$ cat src/rtl/mips_pkg.sv
`default_nettype none
// ============================================================================
//  Module      : mips_pkg
//  Description : Shared opcode/function constants, the fetch-stage state
//                encoding and the default reset PC for the MIPS core.
//  Revision    : 1.0 - initial release
// ============================================================================
package mips_pkg;

    // Primary opcodes (instr[31:26]) and R-type function codes (instr[5:0])
    localparam logic [5:0] OP_RTYPE = 6'd0;
    localparam logic [5:0] OP_J     = 6'd2;
    localparam logic [5:0] OP_JAL   = 6'd3;
    localparam logic [5:0] OP_HALT  = 6'd63;
    localparam logic [5:0] FUNC_JR  = 6'd8;

    // PC loaded out of reset unless the instance overrides it
    localparam logic [31:0] DEFAULT_RESET_PC = 32'h0000_0000;

    // Fetch-stage state encoding
    typedef enum logic [1:0] {
        S_FETCH = 2'd0,
        S_EXEC  = 2'd1,
        S_HALT  = 2'd2
    } fetch_state_e;

endpackage : mips_pkg
`default_nettype wire

$ cat src/rtl/next_pc_logic.sv
`default_nettype none
// ============================================================================
//  Module      : next_pc_logic
//  Description : Combinational next-PC target selection for the fetch stage.
//                Priority: JR > J/JAL > taken branch > sequential (pc+4).
//                Halt is handled by the caller, it never reaches here.
//  Ports       : pc_plus4_i    - address of the following instruction
//                instr_i       - instruction being executed
//                rs_data_i     - register rs value (JR target)
//                branch_i      - branch instruction decoded
//                branch_cond_i - ALU compare result, 1 = taken
//                jump_i        - J, JAL or JR decoded
//                target_o      - selected target, before alignment
//                misaligned_o  - target_o[1:0] non-zero
//  Revision    : 1.0 - initial release
// ============================================================================
module next_pc_logic
    import mips_pkg::*;
(
    input  logic [31:0] pc_plus4_i,
    input  logic [31:0] instr_i,
    input  logic [31:0] rs_data_i,
    input  logic        branch_i,
    input  logic        branch_cond_i,
    input  logic        jump_i,
    output logic [31:0] target_o,
    output logic        misaligned_o
);

    logic        w_is_jr;
    logic [31:0] w_branch_off;

    assign w_is_jr      = (instr_i[31:26] == OP_RTYPE) && (instr_i[5:0] == FUNC_JR);
    // Sign-extended word offset, already shifted to a byte offset
    assign w_branch_off = {{14{instr_i[15]}}, instr_i[15:0], 2'b00};

    always_comb begin
        target_o = pc_plus4_i;
        if (jump_i && w_is_jr) begin
            target_o = rs_data_i;
        end else if (jump_i) begin
            target_o = {pc_plus4_i[31:28], instr_i[25:0], 2'b00};
        end else if (branch_i && branch_cond_i) begin
            target_o = pc_plus4_i + w_branch_off;
        end
    end

    // Only a register-sourced target (JR) can actually carry low bits
    assign misaligned_o = |target_o[1:0];

endmodule : next_pc_logic
`default_nettype wire

$ cat src/rtl/fetch_unit.sv
`default_nettype none
// ============================================================================
//  Module      : fetch_unit
//  Description : Instruction-fetch / next-PC stage of the single-cycle MIPS
//                core. Fetches one instruction per step over a req/ready
//                memory handshake, strobes it to decode for one cycle, then
//                loads the next PC. HALT stops the stage until reset.
//  Ports       : clk, rst                 - clock, synchronous active-high reset
//                imem_req/addr/ready/rdata - instruction memory handshake
//                instr, instr_valid        - instruction and execute strobe
//                pc, pc_plus4              - current PC and pc+4 (JAL link)
//                branch, branch_cond, jump, done, rs_data - control/ALU inputs
//                halted, pc_misalign       - sticky status flags
//                retired                   - executed-instruction counter
//  Revision    : 1.0 - initial release
// ============================================================================
module fetch_unit
    import mips_pkg::*;
#(
    parameter logic [31:0] RESET_PC = DEFAULT_RESET_PC,
    parameter int          CNT_W    = 32
) (
    input  logic             clk,
    input  logic             rst,
    output logic             imem_req,
    output logic [31:0]      imem_addr,
    input  logic             imem_ready,
    input  logic [31:0]      imem_rdata,
    output logic [31:0]      instr,
    output logic             instr_valid,
    output logic [31:0]      pc,
    output logic [31:0]      pc_plus4,
    input  logic             branch,
    input  logic             branch_cond,
    input  logic             jump,
    input  logic             done,
    input  logic [31:0]      rs_data,
    output logic             halted,
    output logic             pc_misalign,
    output logic [CNT_W-1:0] retired
);

    fetch_state_e     state_q;
    logic [31:0]      pc_q;
    logic [31:0]      instr_q;
    logic             halted_q;
    logic             misalign_q;
    logic [CNT_W-1:0] retired_q;

    logic [31:0]      target_d;
    logic             target_mis_d;

    next_pc_logic u_next_pc (
        .pc_plus4_i    (pc_plus4),
        .instr_i       (instr_q),
        .rs_data_i     (rs_data),
        .branch_i      (branch),
        .branch_cond_i (branch_cond),
        .jump_i        (jump),
        .target_o      (target_d),
        .misaligned_o  (target_mis_d)
    );

    // Request is masked by rst so a response racing a reset is never taken
    assign imem_req    = (state_q == S_FETCH) && !rst;
    assign imem_addr   = pc_q;
    assign instr       = instr_q;
    assign instr_valid = (state_q == S_EXEC);
    assign pc          = pc_q;
    assign pc_plus4    = pc_q + 32'd4;
    assign halted      = halted_q;
    assign pc_misalign = misalign_q;
    assign retired     = retired_q;

    always_ff @(posedge clk) begin
        if (rst) begin
            state_q    <= S_FETCH;
            pc_q       <= RESET_PC;
            instr_q    <= 32'd0;
            halted_q   <= 1'b0;
            misalign_q <= 1'b0;
            retired_q  <= '0;
        end else begin
            case (state_q)
                S_FETCH: begin
                    if (imem_ready) begin
                        instr_q <= imem_rdata;
                        state_q <= S_EXEC;
                    end
                end
                S_EXEC: begin
                    retired_q <= retired_q + CNT_W'(1);
                    if (done) begin
                        halted_q <= 1'b1;
                        state_q  <= S_HALT;
                    end else begin
                        // Low bits are dropped, the error is only flagged
                        pc_q <= target_d & 32'hFFFF_FFFC;
                        if (target_mis_d) begin
                            misalign_q <= 1'b1;
                        end
                        state_q <= S_FETCH;
                    end
                end
                S_HALT: begin
                    state_q <= S_HALT;
                end
                default: begin
                    state_q <= S_FETCH;
                end
            endcase
        end
    end

endmodule : fetch_unit
`default_nettype wire

$ cat config.mk
export PLATFORM = asap7
export DESIGN_NAME = fetch_unit
export DESIGN_NICKNAME = d
export VERILOG_FILES = /design/src/rtl/mips_pkg.sv /design/src/rtl/next_pc_logic.sv /design/src/rtl/fetch_unit.sv
export SDC_FILE = /design/constraint.sdc
export NUM_CORES = 1
export LEC_CHECK = 0
export CAP_MARGIN = 10
export CELL_PAD_IN_SITES_DETAIL_PLACEMENT = 1
export CELL_PAD_IN_SITES_GLOBAL_PLACEMENT = 1
export CORE_MARGIN = 1
export CORE_UTILIZATION = 25
export CORNER = WC
export DETAILED_ROUTE_END_ITERATION = 12
export DONT_BUFFER_PORTS = 1
export PLACE_DENSITY_LB_ADDON = 0.15
export RECOVER_POWER = 25
export SKIP_LAST_GASP = 1
export SYNTH_ARGS = -nofsm -noshare
export SYNTH_HDL_FRONTEND = slang
export SYNTH_HIERARCHICAL = 1
export SYNTH_MINIMUM_KEEP_SIZE = 0
export SYNTH_SLANG_ARGS = --single-unit
$ cat constraint.sdc
# times in ps, capacitances in fF
create_clock -name clk -period 1660 [get_ports clk]
set_input_delay 83 -clock clk [delete_from_list [all_inputs] [get_ports clk]]
set_output_delay 83 -clock clk [all_outputs]
set_load 0.5 [all_outputs]
After elaboration in Yosys (flattened, before gate mapping). Index checks and enable logic that the tools add are counted. W data, S select, Z words.

Reduce and logical (&&, ||, !) cells: 12. Equality and inequality tests: 4. Multiply operators: 0. Order comparisons: 0. Add/sub/neg operators: 3. Div/mod/pow operators: 0. Multiplexer cells: 6. Bitwise logic cells: 1. Shift operators: 0.

Operators by type and width (number): $mux W32 (3); $add A32 B1 Y32 const B (1); $add A32 B3 Y32 const B (1); $add A32 B32 Y32 (1); $eq A6 B4 Y1 const B (1); $logic_not A6 Y1 (1); $pmux W2 S3 (1); $reduce_and A2 Y1 (3); $logic_and A1 B1 Y1 (4); $mux W2 (2); $reduce_and A3 Y1 (1); $eq A2 B1 Y1 const B (1); $eq A2 B2 Y1 const B (1); $logic_not A2 Y1 (1); $ne A2 B2 Y1 const B (1); $reduce_or A2 Y1 (1); $logic_not A1 Y1 (1); $not A1 Y1 (1).

Bits in read-only memories: 0. Logic and storage cells: 32. Bits of input ports: 71. Memory bits (writable): 0. Memories kept: 0. Flip-flop bits (word level): 98. Output and inout port bits: 164. Bits in latches: 0.

Depth between registers and ports, before layout. Gate-level depths: netlist of the first run.

Word-level depth: 7. Depth in mapped cells: 19. Gate-level depth less buffers: 14.

By module. The synthesis of the first run kept the hierarchy.

By module, submodules not included: fetch_unit (seq. area each 28.577 µm², area an instance 77.464 µm², times used 1, cells each 661); next_pc_logic (seq. area each 0.000 µm², area an instance 44.221 µm², times used 1, cells each 403).

Worst setup path after synthesis of the first run. Ideal clock, no wire load.

Path type: register to register. From: reg pc_q[2], in the netlist imem_addr[2]. To: reg pc_q[30], in the netlist imem_addr[30]. Slack: 705.3 ps. Stages on the path, launching flop included: 19. Buffers on the path: 4. Data required time: 1651.5 ps. Data arrival time: 946.2 ps. Library setup time: 8.5 ps. Period minus slack after synthesis: 954.7 ps. Cell sequence: DFFHQNx1 OR4x2 OR4x1 BUFx6f OR4x1 BUFx6f OR3x1 XNOR2x1 OR2x2 OR4x1 AO22x1 AOI21x1 AND3x1 AOI21x1 AO221x1 OA211x2 BUFx6f OA211x2 BUFx2.

Word-level cells in the longest chain between the ends: 5.

RTL lines: from (decl) (RTL line fetch_unit.sv:44) `logic [31:0] pc_q;`; from (signal assigned) (RTL line fetch_unit.sv:98) `pc_q <= target_d & 32'hFFFF_FFFC;`; $add A32 B3 Y32 (RTL line fetch_unit.sv:70) `assign pc_plus4 = pc_q + 32'd4;`; via pc_plus4[26] (RTL line fetch_unit.sv:32) `output logic [31:0] pc_plus4,`; $add A32 B32 Y32 (RTL line next_pc_logic.sv:44) `target_o = pc_plus4_i + w_branch_off;`; $mux W32 (RTL line next_pc_logic.sv:43) `end else if (branch_i && branch_cond_i) begin`; $mux W32 (RTL line next_pc_logic.sv:41) `end else if (jump_i) begin`; $mux W32 (RTL line next_pc_logic.sv:39) `if (jump_i && w_is_jr) begin`; via target_d[30] (RTL line fetch_unit.sv:50) `logic [31:0] target_d;`.

The timed path passes the listed nets, and every way through them passes these cells. A chain may end at the register's enable or synchronous reset.

Worst setup path after layout of the first run. Same ends and word-level chain as after synthesis.

==> results of run 1 <==
==> kinds of logic after synthesis <==
logic type / Yosys count / share of synthesized area, %
adder cells (fa/ha/maj): 4 / 0.491
other: 1 / 0.0359
flip-flops: 98 / 23.5
AND/OR/NAND/NOR: 341 / 25.9
XOR/XNOR: 79 / 10.5
buffers and inverters: 281 / 14.2
AO/OA/AOI/OAI: 260 / 25.4
==> registers in the layout (all words and copies together), names as in the netlist <==
register / cells
retired: 32
state_q: 2
imem_addr: 30
halted: 1
pc_misalign: 1
instr: 32
==> worst register-to-register path: stages (launching register included) <==
cell	delay (ps)
DFFHQNx1	128
OR4x2	97
OR4x1	108
OR4x1	121
OR3x1	72
XNOR2x1	61
OR2x2	57
OR4x1	58
AO22x1	51
AOI21x1	34
AND3x1	48
AOI21x1	16
AO221x1	47
OA211x2	57
OA211x2	49
==> Yosys cell counts (2+ instances only) <==
library cell,count
AO21x1,56
OA211x2,70
AND5x1,4
OA22x2,6
AO22x1,5
DFFHQNx1,98
OR4x2,3
AO31x2,4
OR3x1,65
OR2x2,17
NOR3x1,2
XNOR2x2,43
AND4x1,12
OA21x2,35
BUFx6f,4
OA31x2,3
AND2x2,51
AO32x1,4
NAND2x1,83
BUFx2,154
OR5x1,12
NAND3x1,3
MAJx2,3
NOR2x1,15
AOI21x1,14
XNOR2x1,8
OR4x1,41
AO222x2,9
AOI211x1,4
OA222x2,2
OAI21x1,22
AO221x1,23
INVx1,122
AND3x1,32
XOR2x2,28
==> area by class of cell <==
type	count	area (um^2)
Clock buffer	9	1.57
Fill cell	2453	364
Multi-Input combinational cell	684	75.8
Sequential cell	98	28.6
Tie cell	8	0.350
Clock inverter	6	1.04
Timing Repair Buffer	10	0.816
Inverter	122	5.38
Tap cell	162	4.72
==> repair_timing <==
action	CTS	global route
setup buffers	0	0
endpoints found under the hold margin	9	1
hold buffers	2	1
==> stage by stage <==
| step | utilization [%] | std cells | setup slack (ps) | power (mW) | instance area, um^2 |
|---|---|---|---|---|---|
| 3_5_place_dp | 24.0 | 1081 | 652 | 0.103 | 115 |
| 6_report | 24.5 | 1099 | 652 | 0.140 | 118 |
| 3_3_place_gp | 24.0 | 1081 | 657 | 0.103 | 115 |
| 5_1_grt | 24.5 | 1099 | 608 | 0.146 | 118 |
| 2_1_floorplan | - | 1071 | 705 | 0.102 | 122 |
| 4_1_cts | 24.5 | 1098 | 644 | 0.142 | 118 |
==> metal layers <==
metal  global-route usage [%]  share of wire (%)  vias to the layer above  wire length (um)
M7                          0                  0                        -                 0
M6                          0                  0                        0                 0
M5                       2.73                4.4                        0               170
M4                       4.38                 10                      150               399
M3                       14.1                 43                      454              1670
M2                       17.5                 42                     5103              1630
M1                          -                  -                     3336                 -
==> power groups by stage <==
stage          combinational (mW)  sequential (mW)  clock [mW]
6_report                   0.0391           0.0613      0.0397
5_1_grt                    0.0417           0.0615      0.0430
4_1_cts                    0.0396           0.0614      0.0411
3_5_place_dp               0.0393           0.0634           0
3_3_place_gp               0.0393           0.0634           0
2_1_floorplan              0.0388           0.0630           0
==> worst paths after layout <==
| path | depth (start not counted) | from | end |
|---|---|---|---|
| hold / removal | 2 | done | halted$_SDFFE_PP0P_ |
| setup reg to reg | 14 | imem_addr[2]$_SDFFE_PP0P_ | imem_addr[30]$_SDFFE_PP0P_ |
| hold reg to reg | 1 | halted$_SDFFE_PP0P_ | halted$_SDFFE_PP0P_ |
| setup / recovery | 14 | imem_addr[2]$_SDFFE_PP0P_ | imem_addr[30]$_SDFFE_PP0P_ |
==> results.cfg, run 1 <==
[route]
vias = 9043
drcViolationCount = 0
ant_nets = 0
first_pass_iters = 4
viasPerCell = 8.23
wirelength_um = 3860
drt-initial-drc-count = 154
routedWlPerCell_um = 3.52

[floorplan]
dieWidth_um = 24.1
fp-row-count = 81
die_y_um = 24.1
dieArea_um2 = 579
core_area_um2 = 482
pin_count = 235
start_util_pct = 25.3

[setup_path]
crit_required_ps = 1739
rrSetupSlack_ps = 652
cp-start-kind = register
critPathMaxStageDelay_ps = 128
crit_family = simple AND/OR/NAND/NOR gates
cp_max_fo = 10
worstSetupPathType = reg -> reg
cp_num_buf_inv = 0
path_cells = OR4x2 -> OR4x1 -> OR4x1 -> OR3x1 -> XNOR2x1 -> OR2x2 -> OR4x1 -> AO22x1 -> AOI21x1 -> AND3x1 -> AOI21x1 -> AO221x1 -> OA211x2 -> OA211x2
cp_slowest_cell = DFFHQNx1
critical_path_arrival_ps = 1087
end_kind = register
cp_common_cell = OR4x1

[sta]
relSlewSlack_pct = 0.681
rsz0062_at_grt = no
setup_viol = 0
hold_violations = 0
period_needed_ps = 1008
fmax_mhz = 992
fin_worst_skew_ps = 5.97
tns_ps = 0
tightest_slew_ps = 318
drv_slew = 0
final.period_utilization_pct = 60.7
holdWs_ps = 7.55

[synthesis]
synth_area_leaders = DFFHQNx1 23%, BUFx2 9.2%, OA211x2 6.7%, NAND2x1 6.0%, XNOR2x2 5.7%
synthFlopType = DFFHQNx1
avgSynthCellArea_um2 = 0.114
syn-cell-area_um2 = 122
synth_top_area_share_pct = 23.5
yosysTopAreaCell = DFFHQNx1
synth_seq_area_share_pct = 23.5
post_synth_inst_count = 1064
synth_cell_types = 42
ys_seq_elements = 98
yosysWarnings = 33
async_flop_share_pct = 0

[power]
p_sw_share_pct = 32.5
power.share.clock_pct = 28.3
leakage_nw = 1450
vdd_ir_drop_max_v = 0.000368
p_seq_share_pct = 43.7
combPwrFrac_pct = 27.9
power_density_nw_per_um2 = 1190
p_int_mw = 0.0933
switchingPower_mw = 0.0455

[grt]
grt_pass1_vias = 8235
grt_max_degree = 65
grt_pass1_wl_um = 5430
grtUsageTotal_pct = 7.85
overflow = 0

[layout]
nNetsFinal = 1005
layout_common_cells = 120 x INVx1, 98 x DFFHQNx1, 83 x NAND2x1, 70 x OA211x2, 65 x OR3x1
syn2layout_area_growth_pct = -2.82
diodes = 0
final_common_cell = INVx1
layout-drive-gt1-share_pct = 32.3

[flow_run]
max-cap-violations = 0

[placement]
gp_congestion = 0.556
port_buffers = 0
dp_hpwl_um = 2900

[hold_path]
holdCritPathClass = in -> reg

[clock_tree]
clock_path_buffers = 2
cts_buffers = 9
cts_root_buf = BUFx8
cts_tree = done
cts.sinks = 98
cts.clk_slew.worst_paths_ps = 32
h-tree-depth = 3
cts_resized = 0
clk_latency_ps = 86

[run_status]
outcome = complete, no violations
No activity file was read; power rests on OpenSTA's default activity.
==> run 2: changes to the inputs <==
==> constraint.sdc (replaced) <==
# times in ps, capacitances in fF
create_clock -name clk -period 830 [get_ports clk]
set_input_delay 41.5 -clock clk [delete_from_list [all_inputs] [get_ports clk]]
set_output_delay 41.5 -clock clk [all_outputs]
set_load 0.5 [all_outputs]
==> run 2 against run 1 <==
Effect of this change: fmax up 16%; critical path depth unchanged; global-route usage up 0.23 points; highest routed layer unchanged; the flow now finishes with violations (setup timing); register-to-register slack worse by 690 ps.
==> results.cfg, run 2 (same netlist as run 1, synthesis figures left out) <==
[floorplan]
start_util_pct = 25.3
fp-row-count = 81
core_area_um2 = 482
die_y_um = 24.1
pin_count = 235
dieWidth_um = 24.1
dieArea_um2 = 579

[setup_path]
r2r-end = imem_addr[26]$_SDFFE_PP0P_
critPathMaxStageDelay_ps = 84
r2r-start = imem_addr[2]$_SDFFE_PP0P_
cp-start-kind = register
crit_required_ps = 914
end_kind = register
cp_num_buf_inv = 0
cp_max_fo = 4
r2r_cells = 14
cp_slowest_cell = DFFHQNx1
critical_path_arrival_ps = 954
rrSetupSlack_ps = -39
path_cells = OR4x2 -> OR4x1 -> OR4x2 -> OR2x2 -> XNOR2x2 -> XOR2x2 -> AO221x1 -> OA31x2 -> OA211x2 -> AO222x2 -> XNOR2x1 -> AO222x2 -> OA21x2 -> OA211x2
crit_family = compound AO/OA/AOI/OAI gates
worstSetupPathType = reg -> reg

[route]
m4WireLength_um = 349
ant_nets = 0
wirelength_um = 3970
routedWlPerCell_um = 3.03
vias = 9925
first_pass_iters = 4
drcViolationCount = 0
drt-m2-wl_um = 1720
drt-initial-drc-count = 179
viasPerCell = 7.58
wl_m3_um = 1750

[power]
vdd_ir_drop_max_v = 0.000761
leakage_nw = 1810
power_density_nw_per_um2 = 2220

[layout]
final_common_cell = BUFx2
layout-drive-gt1-share_pct = 45.0
nNetsFinal = 1215
diodes = 0
layout_common_cells = 194 x BUFx2, 120 x INVx1, 98 x DFFHQNx1, 83 x NAND2x1, 70 x OA211x2
n_fill_cell = 2692
syn2layout_area_growth_pct = 10.7

[grt]
grt_pass1_wl_um = 5700
grt_max_degree = 64
overflow = 0
grt_pass1_vias = 9255
grtUsageTotal_pct = 8.08

[clock_tree]
clk_latency_ps = 88
cts.sinks = 98
cts_tree = done
cts_root_buf = BUFx8
cts.clk_slew.worst_paths_ps = 35
clock_path_buffers = 2
h-tree-depth = 3
cts_buffers = 9

[sta]
relSlewSlack_pct = 21.2
rsz0062_at_grt = yes
drv_slew = 0
holdWs_ps = 7.12
final.period_utilization_pct = 105
fin_worst_skew_ps = 6.63
fmax_mhz = 1150
period_needed_ps = 869
setup_slack_ps = -39.4
setup_viol = 13
tightest_slew_ps = 252
hold_violations = 0

[placement]
pre_cts_slack_ps = -41.4
dp_hpwl_um = 3060
port_buffers = 0
gp_congestion = 0.556

[run_status]
outcome = finished, violations left
violations = setup timing

[hold_path]
holdCritPathClass = in -> reg
min_to = imem_addr[19]$_SDFFE_PP0P_
hold_start = rs_data[19]
holdPathStages = 2

[flow_run]
max-cap-violations = 0
## run 2: where the power goes
part | total, mW | internal (mW) | switching, mW
Sequential | 0.121 | 0.117 | 0.00419
Clock | 0.0839 | 0.0345 | 0.0494
Combinational | 0.0942 | 0.0482 | 0.0445
## run 2: worst max path at each step
stage                         startpoint                         end  cells after the start
2_1_floorplan  imem_addr[2]$_SDFFE_PP0P_  imem_addr[30]$_SDFFE_PP0P_                     18
3_3_place_gp   imem_addr[2]$_SDFFE_PP0P_  imem_addr[26]$_SDFFE_PP0P_                     14
3_5_place_dp   imem_addr[2]$_SDFFE_PP0P_  imem_addr[26]$_SDFFE_PP0P_                     14
4_1_cts        imem_addr[2]$_SDFFE_PP0P_  imem_addr[26]$_SDFFE_PP0P_                     14
5_1_grt        imem_addr[2]$_SDFFE_PP0P_  imem_addr[26]$_SDFFE_PP0P_                     14
6_report       imem_addr[2]$_SDFFE_PP0P_  imem_addr[26]$_SDFFE_PP0P_                     14
## run 2: per-layer routing
metal,track usage [%],up-vias,share of wire (%)
M1,-,3757,-
M2,18.7,5489,43
M3,15.0,519,44
M4,3.74,160,8.8
M5,2.27,0,3.8
M6,0,0,0
M7,0,-,0
## run 2: final cells by class
class	instances	area, um^2	share of cell area, %
Clock buffer	9	1.57	1.17
Timing Repair Buffer	220	16.8	12.4
Tie cell	8	0.350	0.260
Sequential cell	98	28.6	21.2
Clock inverter	7	1.44	1.07
Tap cell	162	4.72	3.51
Inverter	122	5.38	3.99
Multi-Input combinational cell	684	75.9	56.3
## run 2: repair_timing
| item | 4_1_cts | 5_1_grt |
|---|---|---|
| hold buffers | 70 | 4 |
| setup buffers | 8 | 3 |
| resized for setup | 6 | 7 |
| hold endpoints to repair | 41 | 4 |
| pin swaps | 10 | 17 |
| setup endpoints to repair | 14 | 15 |
## run 2: stage by stage
step / power, mW / utilization, % / instance area (um^2) / instances / TNS [ps]
after CTS: 0.302 / 27.8 / 134 / 1303 / -286
after global placement: 0.214 / 26.0 / 125 / 1210 / -258
after floorplan: 0.202 / - / 122 / 1071 / -945
after global routing: 0.311 / 28.0 / 135 / 1310 / -545
final: 0.299 / 28.0 / 135 / 1310 / -252
after detailed placement: 0.214 / 26.0 / 125 / 1210 / -311
==> run 3: changes to the inputs <==
==> constraint.sdc (replaced) <==
# times in ps, capacitances in fF
create_clock -name clk -period 830 [get_ports clk]
set_input_delay 41.5 -clock clk [delete_from_list [all_inputs] [get_ports clk]]
set_output_delay 41.5 -clock clk [all_outputs]
set_load 10 [all_outputs]
==> run 3 against run 2 <==
Effect of this change: the run ends with slew limit, setup timing unresolved; fmax rose by 0.28%; global-route usage rose by 0.25 points; register-to-register slack improved by 2 ps; total power rose by 16%; clock skew rose by 1.5 ps; hold slack improved by 2.4 ps; clock power rose by 11%; sequential power barely moved; via count rose by 1.4%; sequential share of layout area fell by 0.58 points; first-iteration DRC count fell by 0.56%; critical path depth did not move.
==> results.cfg, run 3 (same netlist as run 1, synthesis figures left out) <==
[run_status]
outcome = finished, violations left
violations = slew limit, setup timing

[layout]
layout-drive-gt1-share_pct = 48.0
final_common_cell = BUFx2
n_fill_cell = 2725
stdcell_area_um2 = 139
layout_common_cells = 252 x BUFx2, 119 x INVx1, 97 x DFFHQNx1, 82 x NAND2x1, 70 x OA211x2
nNetsFinal = 1267
diodes = 0
syn2layout_area_growth_pct = 13.9

[floorplan]
fp-row-count = 81
dieWidth_um = 24.1
core_area_um2 = 482
pin_count = 235
dieArea_um2 = 579
die_y_um = 24.1
start_util_pct = 25.3

[placement]
port_buffers = 0
dpl-instance-area_um2 = 129
dp_hpwl_um = 3090
gp_congestion = 0.563

[setup_path]
rrSetupSlack_ps = -37
cp_slowest_cell = DFFHQNx2
critical_path_arrival_ps = 951
cp-start-kind = register
r2r-start = imem_addr[2]$_SDFFE_PP0P_
r2r-end = imem_addr[26]$_SDFFE_PP0P_
cp_num_buf_inv = 0
crit_family = compound AO/OA/AOI/OAI gates
path_cells = OR4x2 -> OR4x1 -> OR4x2 -> OR2x2 -> XNOR2x2 -> XOR2x2 -> AO221x1 -> OA31x2 -> OA211x2 -> AO222x2 -> XNOR2x1 -> AO222x2 -> OA21x2 -> OA211x2
critPathMaxStageDelay_ps = 96
end_kind = register
r2r_cells = 14
crit_required_ps = 914
cp_max_fo = 4
worstSetupPathType = reg -> reg

[route]
drt-initial-drc-count = 178
drt-m2-wl_um = 1770
vias = 10060
routedWlPerCell_um = 2.98
wirelength_um = 4060
first_pass_iters = 4
wl_m3_um = 1780
ant_nets = 0
drcViolationCount = 0
m4WireLength_um = 344
viasPerCell = 7.39

[clock_tree]
cts_tree = done
h-tree-depth = 3
cts_root_buf = BUFx8
clk_latency_ps = 90
cts.clk_slew.worst_paths_ps = 34
cts.sinks = 98
cts_buffers = 9
clock_path_buffers = 2

[sta]
fmax_mhz = 1150
final.period_utilization_pct = 104
tightest_slew_ps = 332
drv_slew = 2
relSlewSlack_pct = -3.81
rsz0062_at_grt = yes
period_needed_ps = 867
setup_slack_ps = -37.0
setup_viol = 14
hold_violations = 0
fin_worst_skew_ps = 8.15

[grt]
grt_pass1_vias = 9452
grt_pass1_wl_um = 5840
overflow = 0
grtUsageTotal_pct = 8.32
grt_max_degree = 60

[power]
power_mw = 0.348
power_density_nw_per_um2 = 2510
leakage_nw = 1910
vdd_ir_drop_max_v = 0.000880

[flow_run]
max-cap-violations = 0

[hold_path]
hold_start = rs_data[20]
min_to = imem_addr[20]$_SDFFE_PP0P_
holdCritPathClass = in -> reg
holdPathStages = 2
-- run 3: cell types whose count changed in the layout (fill, tap and decap cells not counted), sizes merged --
cell     previous run  this run
BUF               229       283
CKINVDC             3         2
INV               126       125
-- run 3: final cells by class --
cell class | count | area (um^2) | share of cell area, %
Timing Repair Buffer | 272 | 20.4 | 14.7
Multi-Input combinational cell | 684 | 76.0 | 54.8
Inverter | 122 | 5.39 | 3.89
Clock buffer | 11 | 2.13 | 1.54
Tap cell | 162 | 4.72 | 3.41
Clock inverter | 5 | 0.977 | 0.705
Sequential cell | 98 | 28.6 | 20.6
Tie cell | 8 | 0.350 | 0.253
-- run 3: worst reg2reg max path: stages (launching register included) --
cell and delay (ps):
DFFHQNx2 96, OR4x2 71, OR4x1 79, OR4x2 80, OR2x2 39, XNOR2x2 51
XOR2x2 47, AO221x1 43, OA31x2 43, OA211x2 64, AO222x2 70, XNOR2x1 32
AO222x2 62, OA21x2 38, OA211x2 48
-- run 3: worst max-delay path by stage --
stage | from | end | slack (ps) | depth (start not counted)
after CTS | imem_addr[2]$_SDFFE_PP0P_ | imem_addr[26]$_SDFFE_PP0P_ | -36 | 14
after global placement | imem_addr[2]$_SDFFE_PP0P_ | imem_addr[26]$_SDFFE_PP0P_ | -39 | 14
final | imem_addr[2]$_SDFFE_PP0P_ | imem_addr[26]$_SDFFE_PP0P_ | -37 | 14
after floorplan | imem_addr[2]$_SDFFE_PP0P_ | imem_addr[30]$_SDFFE_PP0P_ | -193 | 17
after detailed placement | imem_addr[2]$_SDFFE_PP0P_ | imem_addr[26]$_SDFFE_PP0P_ | -41 | 14
after global routing | imem_addr[2]$_SDFFE_PP0P_ | imem_addr[26]$_SDFFE_PP0P_ | -53 | 14
-- run 3: power by group --
group          total, mW  internal (mW)  switching (mW)
Sequential         0.121          0.117         0.00429
Clock             0.0928         0.0439          0.0489
Combinational      0.133         0.0515          0.0802
Total              0.348          0.212           0.133
-- run 3: layer usage --
layer | up-vias | global-route usage [%]
M5 | 2 | 2.60
M6 | 0 | 0
M2 | 5547 | 19.2
M4 | 165 | 3.72
M3 | 474 | 15.4
M1 | 3872 | -
M7 | - | 0
-- run 3: stage by stage --
step	std cells	setup TNS, ps	utilization [%]	worst slack (ps)	hold WS, ps
2_1_floorplan	1071	-2238	-	-193	52.5
5_1_grt	1362	-630	28.8	-53.4	0.162
3_5_place_dp	1265	-350	26.8	-41.5	35.0
4_1_cts	1354	-289	28.6	-36.0	0.122
3_3_place_gp	1265	-327	26.8	-38.9	34.8
6_report	1362	-299	28.8	-37.0	9.48
-- run 3: repair_timing --
item                                   CTS  global route
setup endpoints to repair               14            16
setup buffers                            4             2
endpoints found under the hold margin   41             6
hold buffers                            69             6
resized for setup                        3             1
pin swaps                               17             5
gates cloned                             0             0
